--- config.mk ---
export PLATFORM = asap7
export DESIGN_NAME = hazard_ctrl
export DESIGN_NICKNAME = d
export VERILOG_FILES = /design/src/rtl/hazard_ctrl.sv
export SDC_FILE = /design/constraint.sdc
export NUM_CORES = 1
export LEC_CHECK = 0
export ABC_CLOCK_PERIOD_IN_PS = 380
export BUFFER_PORTS_ARGS = -buffer_cell BUFx3_ASAP7_75t_R
export CAP_MARGIN = 25
export CORE_MARGIN = 1
export CORE_UTILIZATION = 55
export CORNER = BC
export DETAILED_ROUTE_END_ITERATION = 10
export GPL_ROUTABILITY_DRIVEN = 0
export PLACE_DENSITY = 0.94
export SYNTH_ARGS = -nofsm -noshare
export SYNTH_HDL_FRONTEND = slang
export SYNTH_SLANG_ARGS = --single-unit
--- constraint.sdc ---
# times in ps, capacitances in fF
create_clock -name clk -period 380 [get_ports clk]
set_clock_uncertainty 10 [all_clocks]
set_input_delay 57 -clock clk [delete_from_list [all_inputs] [get_ports clk]]
set_output_delay 57 -clock clk [all_outputs]
set_load 0.5 [all_outputs]
--- src/rtl/hazard_ctrl.sv ---
// hazard_ctrl: forwarding selects, load-use stall, redirect flush and memory freeze for a 5-stage pipeline.
// Ports: clk (state on falling edge), Reset (async, active-low),
//   Rs_id/Rt_id/UseRs_id/UseRt_id  - ID instruction sources,
//   Rs_ex/Rt_ex/Rd_ex/RegDst_ex/RegWr_ex/MemtoReg_ex - ID/EX register fields,
//   Redirect_ex (taken branch/jump), MemWait (data memory busy),
//   ForwardA/ForwardB (10 MEM, 01 WB, 00 regfile), StallPC/StallIFID/FlushIFID/BubbleIDEX/FreezeAll,
//   StallCnt/FlushCnt (saturating 16-bit event counters).
module hazard_ctrl (
  input  logic        clk,
  input  logic        Reset,
  input  logic [4:0]  Rs_id,
  input  logic [4:0]  Rt_id,
  input  logic        UseRs_id,
  input  logic        UseRt_id,
  input  logic [4:0]  Rs_ex,
  input  logic [4:0]  Rt_ex,
  input  logic [4:0]  Rd_ex,
  input  logic        RegDst_ex,
  input  logic        RegWr_ex,
  input  logic        MemtoReg_ex,
  input  logic        Redirect_ex,
  input  logic        MemWait,
  output logic [1:0]  ForwardA,
  output logic [1:0]  ForwardB,
  output logic        StallPC,
  output logic        StallIFID,
  output logic        FlushIFID,
  output logic        BubbleIDEX,
  output logic        FreezeAll,
  output logic [15:0] StallCnt,
  output logic [15:0] FlushCnt
);
  typedef enum logic [1:0] {RUN, LDSTALL, FREEZE} state_t;
  state_t      r_state, w_next;
  logic [4:0]  r_mem_dst, r_wb_dst, w_dst_ex;
  logic        r_mem_wr, r_mem_m2r, r_wb_wr;
  logic [15:0] r_stall_cnt, r_flush_cnt;
  logic        w_lu, w_run_lu;
  assign w_dst_ex = RegDst_ex ? Rd_ex : Rt_ex;
  // Gated by Reset so stall/bubble stay low while reset is held.
  assign w_lu = Reset & RegWr_ex & MemtoReg_ex & (|w_dst_ex) &
                ((UseRs_id & (w_dst_ex == Rs_id)) | (UseRt_id & (w_dst_ex == Rt_id)));
  // A load in MEM has no data yet, so only its WB copy may be forwarded.
  assign ForwardA = (r_mem_wr & (|r_mem_dst) & ~r_mem_m2r & (r_mem_dst == Rs_ex)) ? 2'b10 :
                    (r_wb_wr & (|r_wb_dst) & (r_wb_dst == Rs_ex)) ? 2'b01 : 2'b00;
  assign ForwardB = (r_mem_wr & (|r_mem_dst) & ~r_mem_m2r & (r_mem_dst == Rt_ex)) ? 2'b10 :
                    (r_wb_wr & (|r_wb_dst) & (r_wb_dst == Rt_ex)) ? 2'b01 : 2'b00;
  assign StallCnt = r_stall_cnt;
  assign FlushCnt = r_flush_cnt;
  always_comb begin
    w_run_lu   = (r_state == RUN) & w_lu;
    w_next     = MemWait ? FREEZE : (w_run_lu & ~Redirect_ex) ? LDSTALL : RUN;
    FreezeAll  = MemWait;
    StallPC    = MemWait | (w_run_lu & ~Redirect_ex);
    StallIFID  = StallPC;
    BubbleIDEX = ~MemWait & (Redirect_ex | w_run_lu);
    FlushIFID  = ~MemWait & Redirect_ex;
  end
  always_ff @(negedge clk or negedge Reset) begin
    if (!Reset) begin
      r_state     <= RUN;
      r_mem_dst   <= '0;
      r_mem_wr    <= 1'b0;
      r_mem_m2r   <= 1'b0;
      r_wb_dst    <= '0;
      r_wb_wr     <= 1'b0;
      r_stall_cnt <= '0;
      r_flush_cnt <= '0;
    end else begin
      r_state <= w_next;
      if (!MemWait) begin
        r_mem_dst <= w_dst_ex;
        r_mem_wr  <= RegWr_ex;
        r_mem_m2r <= MemtoReg_ex;
        r_wb_dst  <= r_mem_dst;
        r_wb_wr   <= r_mem_wr;
      end
      if (StallPC && r_stall_cnt != 16'hFFFF) r_stall_cnt <= r_stall_cnt + 16'd1;
      if (FlushIFID && r_flush_cnt != 16'hFFFF) r_flush_cnt <= r_flush_cnt + 16'd1;
    end
  end
endmodule

==> flow_summary.toml, run 1 <==
[status]
status = "finished, violations left"
violations = "negative setup slack"

[die]
die_w_um = 10.6
fp.dieH_um = 10.6
start_util_pct = 56.8
io_pins = 75
core_um2 = 71.4
core.rowCount = 31
dieArea_um2 = 112

[cts]
clockRootBuffer = "BUFx2"
cts_tree = "done"
cts.hold.buffers_added = 0
cts_htree_levels = 2
cts.sinks = 47
clockBufferDepth = 2
clkTransAtPathRegs_ps = 14
clkLatencyLatePin_ps = 60
cts_buffers = 5

[layout]
seq_area_um2 = 17.8
stdcell_count = 610
final_util_pct = 89.9
areaGrowthSynthToFinish_pct = 58.3
drive_above_1_share_pct = 52.9
fin_nets = 582
antenna_cells = 0
multi_input_comb_area_um2 = 21.0
fin_area_um2 = 64.2
fillers = 204

[worst_setup_path]
r2r-start = "StallCnt[3]"
crit_arrival_ps = 402
reg2reg_slack_ps = 51
r2r-end = "StallCnt[1]"
worst_ep_required_time_ps = 313
cp-start-kind = "flop"
r2r_cells = 10
cpPeakStageDelay_ps = 55
path_cells = "INVx1 -> OR4x1 -> OA211x2 -> AND4x1 -> NOR3x1 -> BUFx3"
critPathKind = "reg2out"
crit_path_end_kind = "primary output"
slowest_stage = "DFFASRHQNx1"
crit_buf_inv = 2
cp_max_fo = 4
crit_family = "flip-flops"

[grt]
grt_use_total_pct = 13.6
grt_pass1_vias = 3838
overflow = 0
grt_pass1_wl_um = 1900
grt_max_degree = 48

[power_and_ir_drop]
total_power_uw = 968
pwr_density_cell_mw_per_mm2 = 15100
leakage_uw = 0.0398
ir_worst_vdd_v = 0.00407

[hold_path]
hp-class = "reg2reg"
min_to = "r_mem_m2r"
holdPathStages = 2
hp-start = "r_mem_m2r"

[placement]
hpwl_um = 693
dpl-instance-area_um2 = 54.3
dp.cells = 490
port_buffers = 74

[synth]
ys_seq_elements = 47
synth.avg_cell_area_um2 = 0.147
ys_types = 29
syn_inst = 275
synthFlopType = "DFFASRHQNx1"
synth_comb_area_leader = "XOR/XNOR gates"
synth-adder-area-share_pct = 0
synth_simple_gate_area_share_pct = 19.2
seq_area_frac_synth_pct = 43.9
syn_area_um2 = 40.6
synthXorXnorAreaFrac_pct = 19.9
synth_compound_area_share_pct = 10.1
ys.warnings.count = 1
synth-async-reset-ratio_pct = 100

[run]
max-cap-violations = 0

[sta]
hold_viol = 0
relSlewSlack_pct = 62.2
worstMarginPinSlew_ps = 121
final.setup.worst_slack_ps = -89.5
finalSetupViolations = 53
drv_slew = 0
rsz0062_at_grt = "true"

[detailed_routing]
totalWireLength_um = 1480
drt_iter0_drc = 117
drt_first_pass_iters = 4
m3_length_um = 751
vias = 4167
wl_per_cell_um = 2.43
wl_m4_um = 249
drtAntennaViolNets = 0
routedLengthm2_um = 391
drc = 0
viasPerCell = 6.83
-- area by class of cell --
type,instances,area share (%)
Timing Repair Buffer,181,25.6
Clock inverter,49,3.81
Sequential cell,47,27.7
Clock buffer,5,0.568
Multi-Input combinational cell,171,32.7
Inverter,48,3.61
Tie cell,47,3.20
Tap cell,62,2.82
-- power by group --
group	switching (uW)	leakage (uW)	total (uW)	internal [uW]
registers	47.5	0.00556	287	239
clock network	140	0.00113	193	52.9
logic	188	0.0331	488	300
-- per-stage QoR --
| stage | TNS, ps | worst slack [ps] | hold WS, ps |
|---|---|---|---|
| after floorplan | -1008 | -62.7 | 30.4 |
| after global placement | -1618 | -90.8 | 33.0 |
| after detailed placement | -1707 | -95.6 | 33.3 |
| after CTS | -1112 | -86.3 | 38.2 |
| after global routing | -1614 | -95.2 | 41.4 |
| final | -1474 | -89.5 | 41.5 |
-- what timing repair did --
action / in CTS / in global routing
setup buffers: 43 / 26
gates resized for setup: 16 / 10
setup endpoints to repair: 54 / 55
pin swaps: 25 / 12
-- state kept, by name, summed over array words and instances, names as in the netlist --
name	flops
r_wb_wr	1
r_mem_m2r	1
r_mem_dst	5
r_mem_wr	1
StallCnt	16
FlushCnt	16
r_wb_dst	5
r_state	2
-- layer usage --
layer	track usage, %	part of all wire (%)
M5	5.59	5.9
M6	0	0
M4	4.54	17
M2	26.4	26
M3	29.5	51
M7	0	0
-- worst max-delay path by stage --
stage | start | endpoint | slack [ps] | cells past startpoint
floorplan | RegDst_ex | StallCnt[5] | -63 | 9
global placement | RegDst_ex | StallCnt[10] | -91 | 9
detailed placement | RegDst_ex | StallCnt[10] | -96 | 9
CTS | r_mem_dst[1] | ForwardB[0] | -86 | 6
global route | r_mem_dst[2] | ForwardB[0] | -95 | 6
finish | r_mem_dst[1] | ForwardB[0] | -89 | 6
-- cell usage after synthesis, types with 4 or more instances --
cell,n,share of area (%)
AND2x2,10,2.2
AND3x1,10,2.2
AND4x1,10,2.5
AO21x1,11,2.4
BUFx2,5,0.90
DFFASRHQNx1,47,44
INVx1,48,5.2
NAND2x1,17,3.7
NOR2x1,6,1.3
OA21x2,18,4.5
OAI21x1,4,1.2
OR3x1,6,1.3
OR4x1,5,1.3
OR5x1,9,2.6
XNOR2x1,4,1.7
XNOR2x2,32,13
XOR2x2,14,5.5
-- worst min-delay path, cell delays in order, from the launching register on --
cell	delay (ps)
DFFASRHQNx1	43
NAND2x1	7
OA21x2	13
-- placed cells by master (no fill, tap or decap), types with 9 or more instances in the layout --
master,netlist,final
BUFx3,1,175
OA21x2,18,18
INVx1,48,85
XNOR2x2,32,32
TIEHIx1,1,47
NAND2x1,17,15
XOR2x2,14,14
DFFASRHQNx1,47,47
OR5x1,9,9
AND4x1,10,10
-- logic make-up after synthesis --
kind of cell | Yosys count
AND/OR/NAND/NOR | 81
buffers and inverters | 56
XOR/XNOR | 50
flip-flops | 47
AO/OA/AOI/OAI | 40
other | 1
Power figures use the tool's default switching activity.
==> run 2: changes to the inputs <==
--- a/config.mk
+++ b/config.mk
@@ -9,11 +9,11 @@
 export BUFFER_PORTS_ARGS = -buffer_cell BUFx3_ASAP7_75t_R
 export CAP_MARGIN = 25
 export CORE_MARGIN = 1
-export CORE_UTILIZATION = 55
+export CORE_UTILIZATION = 50
 export CORNER = BC
 export DETAILED_ROUTE_END_ITERATION = 10
 export GPL_ROUTABILITY_DRIVEN = 0
-export PLACE_DENSITY = 0.94
+export PLACE_DENSITY = 0.88
 export SYNTH_ARGS = -nofsm -noshare
 export SYNTH_HDL_FRONTEND = slang
 export SYNTH_SLANG_ARGS = --single-unit
==> flow_summary.toml, run 2 (same netlist as run 1, synthesis figures left out) <==
[cts]
cts_tree = "done"
clockRootBuffer = "BUFx2"
clkLatencyLatePin_ps = 56
clockBufferDepth = 2
cts_htree_levels = 2
cts_buffers = 5
cts.sinks = 47
clkTransAtPathRegs_ps = 11
cts.hold.buffers_added = 0

[run]
max-cap-violations = 0

[worst_setup_path]
crit_arrival_ps = 399
crit_path_end_kind = "primary output"
worst_ep_required_time_ps = 313
reg2reg_slack_ps = 56
r2r-start = "StallCnt[1]"
cp-start-kind = "flop"
cp_max_fo = 4
critPathKind = "reg2out"
crit_path_start = "r_mem_dst[1]"

[sta]
relSlewSlack_pct = 62.7
worstMarginPinSlew_ps = 119
hold_viol = 0
finalSetupViolations = 41
rsz0062_at_grt = "true"
finalSetupTns_ps = -1325
drv_slew = 0
final.setup.worst_slack_ps = -85.8

[power_and_ir_drop]
p_int_uw = 593
p_seq_share_pct = 30.2
p_sw_uw = 336
leakage_uw = 0.0403
pwr-share-clk_pct = 19.0
pwr-share-comb_pct = 50.8
swShare_pct = 36.2
pwr_density_cell_mw_per_mm2 = 14500
ir_worst_vdd_v = 0.00349

[layout]
final_common_cell = "BUFx3"
final_util_pct = 80.5
fin_nets = 584
fillers = 343
drive_above_1_share_pct = 52.8
antenna_cells = 0
final_cell_mix = "173 x BUFx3, 87 x INVx1, 47 x DFFASRHQNx1, 47 x TIEHIx1, 32 x XNOR2x2"
areaGrowthSynthToFinish_pct = 58.4

[die]
dieArea_um2 = 121
core_um2 = 79.9
die_w_um = 11.0
start_util_pct = 50.8
core.rowCount = 33
io_pins = 75
fp.dieH_um = 11.0

[status]
status = "finished, violations left"
violations = "negative setup slack"

[placement]
port_buffers = 74
hpwl_um = 661

[detailed_routing]
drc = 0
wl_per_cell_um = 1.76
totalWireLength_um = 1080
vias = 3743
viasPerCell = 6.07
drt_iter0_drc = 63
drtAntennaViolNets = 0
drt_first_pass_iters = 3

[grt]
grt_use_total_pct = 10.1
grt_pass1_vias = 3571
grt_max_degree = 48
grt_pass1_wl_um = 1590
overflow = 0

[hold_path]
hp-start = "r_mem_m2r"
hp-class = "reg2reg"
[run 2: changes by cell type in the layout (fill, tap and decap cells not counted), sizes merged]
| cell | change |
|---|---|
| BUF | +2 |
| INV | +2 |
| CKINVDC | -1 |
[run 2: through the flow]
stage | cells | power, uW | worst slack [ps] | hold slack (ps) | cell area [um2]
6_report | 617 | 929 | -85.8 | 37.2 | 64.3
5_1_grt | 617 | 961 | -95.3 | 38.5 | 64.3
4_1_cts | 590 | 853 | -86.3 | 36.6 | 61.5
3_5_place_dp | 493 | 639 | -91.7 | 33.8 | 54.3
3_3_place_gp | 493 | 633 | -89.3 | 32.6 | 54.3
2_1_floorplan | 321 | 514 | -62.7 | 30.4 | 43.2
[run 2: per-layer routing]
| metal | track usage [%] | wire length [um] |
|---|---|---|
| M2 | 19.4 | 333 |
| M3 | 21.7 | 575 |
| M4 | 4.03 | 124 |
| M5 | 4.43 | 51 |
| M6 | 0 | 0 |
| M7 | 0 | 0 |
[run 2: path summary, 6_finish.rpt]
kind | end | depth (start not counted)
worst min register to register | r_mem_m2r | 2
min in group asynchronous | StallCnt[15] | 2
max in group asynchronous | FlushCnt[9] | 2
worst min-delay path | r_mem_m2r | 2
worst max register to register | StallCnt[1] | 10
worst max-delay path | ForwardA[0] | 6
[run 2: final cells by class]
class                   count  area [um2]  area share, %
multi-input cells         171        20.8           32.4
well taps                  66        1.92           2.99
repair buffers            183        16.7           26.0
tie cells                  47        2.06           3.20
clock inverters            50        2.27           3.54
flip-flops and latches     47        17.8           27.7
inverters                  48        2.30           3.58
clock buffers               5       0.365          0.567
[run 2: repair_timing]
item / in CTS / in global routing
cloned: 1 / 0
setup buffers: 42 / 28
setup endpoints to repair: 53 / 53
gates resized for setup: 20 / 7
pin swaps: 27 / 18
[run 2: power by group through the flow]
stage	Clock, uW	Combinational (uW)	Sequential (uW)
after floorplan	37.7	184	293
after global placement	37.7	297	298
after CTS	172	403	278
after detailed placement	37.7	302	299
final	177	472	280
after global routing	193	487	282
[run 2: critical path, cell delays in order (launching register included)]
cell	delay, ps
DFFASRHQNx1	55
INVx1	15
OR4x1	13
OA211x2	21
AND4x1	26
NOR3x1	11
BUFx3	14
==> run 3: changes to the inputs <==
--- a/config.mk
+++ b/config.mk
@@ -8,12 +8,14 @@
 export ABC_CLOCK_PERIOD_IN_PS = 380
 export BUFFER_PORTS_ARGS = -buffer_cell BUFx3_ASAP7_75t_R
 export CAP_MARGIN = 25
+export CORE_ASPECT_RATIO = 0.6
 export CORE_MARGIN = 1
 export CORE_UTILIZATION = 50
 export CORNER = BC
 export DETAILED_ROUTE_END_ITERATION = 10
 export GPL_ROUTABILITY_DRIVEN = 0
 export PLACE_DENSITY = 0.88
+export SETUP_SLACK_MARGIN = 5.0
 export SYNTH_ARGS = -nofsm -noshare
 export SYNTH_HDL_FRONTEND = slang
 export SYNTH_SLANG_ARGS = --single-unit
==> flow_summary.toml, run 3 (same netlist as run 1, synthesis figures left out) <==
[status]
status = "finished, violations left"
violations = "negative setup slack"

[worst_setup_path]
path_cells = "BUFx3 -> XOR2x2 -> AND3x1 -> AND4x1 -> NOR3x1 -> BUFx3"
crit_top_cell = "BUFx3"
slowest_stage = "DFFASRHQNx1"
crit_family = "simple AND/OR/NAND/NOR gates"
worst_ep_required_time_ps = 313
crit_buf_inv = 2
cp_max_fo = 3
critPathKind = "reg2out"
cp-start-kind = "flop"
cpPeakStageDelay_ps = 51
crit_path_end_kind = "primary output"
crit_arrival_ps = 412

[die]
start_util_pct = 52.0
dieArea_um2 = 122
die_w_um = 13.6
fp.dieH_um = 8.98
core_um2 = 78.0
io_pins = 75
core.rowCount = 25

[detailed_routing]
drt_iter0_drc = 86
drt_first_pass_iters = 3
drtAntennaViolNets = 0
totalWireLength_um = 1450
drc = 0
wl_per_cell_um = 2.29
vias = 4300
viasPerCell = 6.80

[power_and_ir_drop]
p_int_uw = 658
pwr-share-clk_pct = 23.6
p_seq_share_pct = 27.5
ir_worst_vdd_v = 0.00453
swShare_pct = 35.6
p_sw_uw = 363
total_power_uw = 1020
pwr_density_cell_mw_per_mm2 = 15200
pwr-share-comb_pct = 48.9
leakage_uw = 0.0432

[run]
max-cap-violations = 0

[cts]
clkLatencyLatePin_ps = 60
clockRootBuffer = "BUFx4"
cts_htree_levels = 2
cts.hold.buffers_added = 0
cts.sinks = 47
clockBufferDepth = 2
cts_buffers = 5
clkTransAtPathRegs_ps = 11
cts_tree = "done"

[grt]
grt_use_total_pct = 12.7
top_usage_layer = "M2"
grt_pass1_wl_um = 1920
overflow = 0
m3_usage_pct = 26.4
grt_pass1_vias = 3811
gr-usage-m4_pct = 3.93
use_m2_pct = 26.6
grt_max_degree = 48

[hold_path]
hp-class = "reg2reg"

[layout]
drive_above_1_share_pct = 55.3
antenna_cells = 0
areaGrowthSynthToFinish_pct = 65.9
fin_nets = 615
final_common_cell = "BUFx3"
final_cell_mix = "199 x BUFx3, 86 x INVx1, 47 x DFFASRHQNx1, 47 x TIEHIx1, 32 x XNOR2x2"
final_util_pct = 86.3

[placement]
hpwl_um = 693
port_buffers = 74

[sta]
final.setup.worst_slack_ps = -98.9
relSlewSlack_pct = 58.4
worstMarginPinSlew_ps = 133
finalSetupViolations = 51
rsz0062_at_grt = "true"
drv_slew = 0
hold_viol = 0
## run 3: metrics by stage
step / setup TNS, ps / hold slack (ps) / area [um2] / setup WS (ps) / instances
2_1_floorplan: -1008 / 30.4 / 43.2 / -62.7 / 321
6_report: -1431 / 39.6 / 67.3 / -98.9 / 632
4_1_cts: -1081 / 36.8 / 64.1 / -88.5 / 603
3_5_place_dp: -1704 / 32.5 / 53.8 / -98.4 / 475
3_3_place_gp: -1636 / 32.5 / 53.8 / -95.0 / 475
5_1_grt: -1549 / 41.5 / 67.3 / -104 / 632
## run 3: power groups by stage
stage,logic (uW),registers [uW],clock network (uW)
after global routing,512,282,253
after floorplan,184,293,37.7
after detailed placement,304,300,37.7
final,499,281,241
after global placement,298,299,37.7
after CTS,431,279,225
## run 3: final timing paths
| check | start | to | slack [ps] | depth (start not counted) |
|---|---|---|---|---|
| setup / recovery | r_mem_dst[1] | ForwardB[0] | -99 | 6 |
| hold / removal | r_mem_m2r | r_mem_m2r | 40 | 2 |
| setup reg to reg | r_mem_dst[1] | r_wb_dst[1] | -92 | 34 |
| hold reg to reg | r_mem_m2r | r_mem_m2r | 40 | 2 |
| max in group asynchronous | Reset | FlushCnt[2] | 115 | 2 |
| min in group asynchronous | Reset | r_wb_dst[2] | 199 | 2 |
## run 3: area by class of cell
cell class                 instances  area (um2)
multi-input combinational        171        20.5
clock buffer                       6       0.948
clock inverter                    49        2.45
inverter                          48        2.32
sequential                        47        17.8
tap                               50        1.46
timing repair buffer             214        19.7
tie                               47        2.06
fill                             228        10.7
## run 3: what timing repair did
| action | CTS | global route |
|---|---|---|
| pin swaps | 16 | 20 |
| setup buffers | 73 | 32 |
| cloned | 1 | 0 |
| hold endpoints to repair | 0 | 0 |
| endpoints found under the setup margin | 55 | 56 |
| gates resized for setup | 14 | 18 |
## run 3: tightest hold or removal path, cell delays in order, from the launching register on
cell,delay (ps)
DFFASRHQNx1,42
NAND2x1,8
OA21x2,12
## run 3: layer usage
layer | routed length (um) | part of all wire, % | up-vias
M2 | 436 | 30 | 2230
M7 | 0 | 0 | -
M4 | 204 | 14 | 98
M6 | 0 | 0 | 0
M3 | 722 | 50 | 516
M1 | - | - | 1456
M5 | 81 | 5.6 | 0
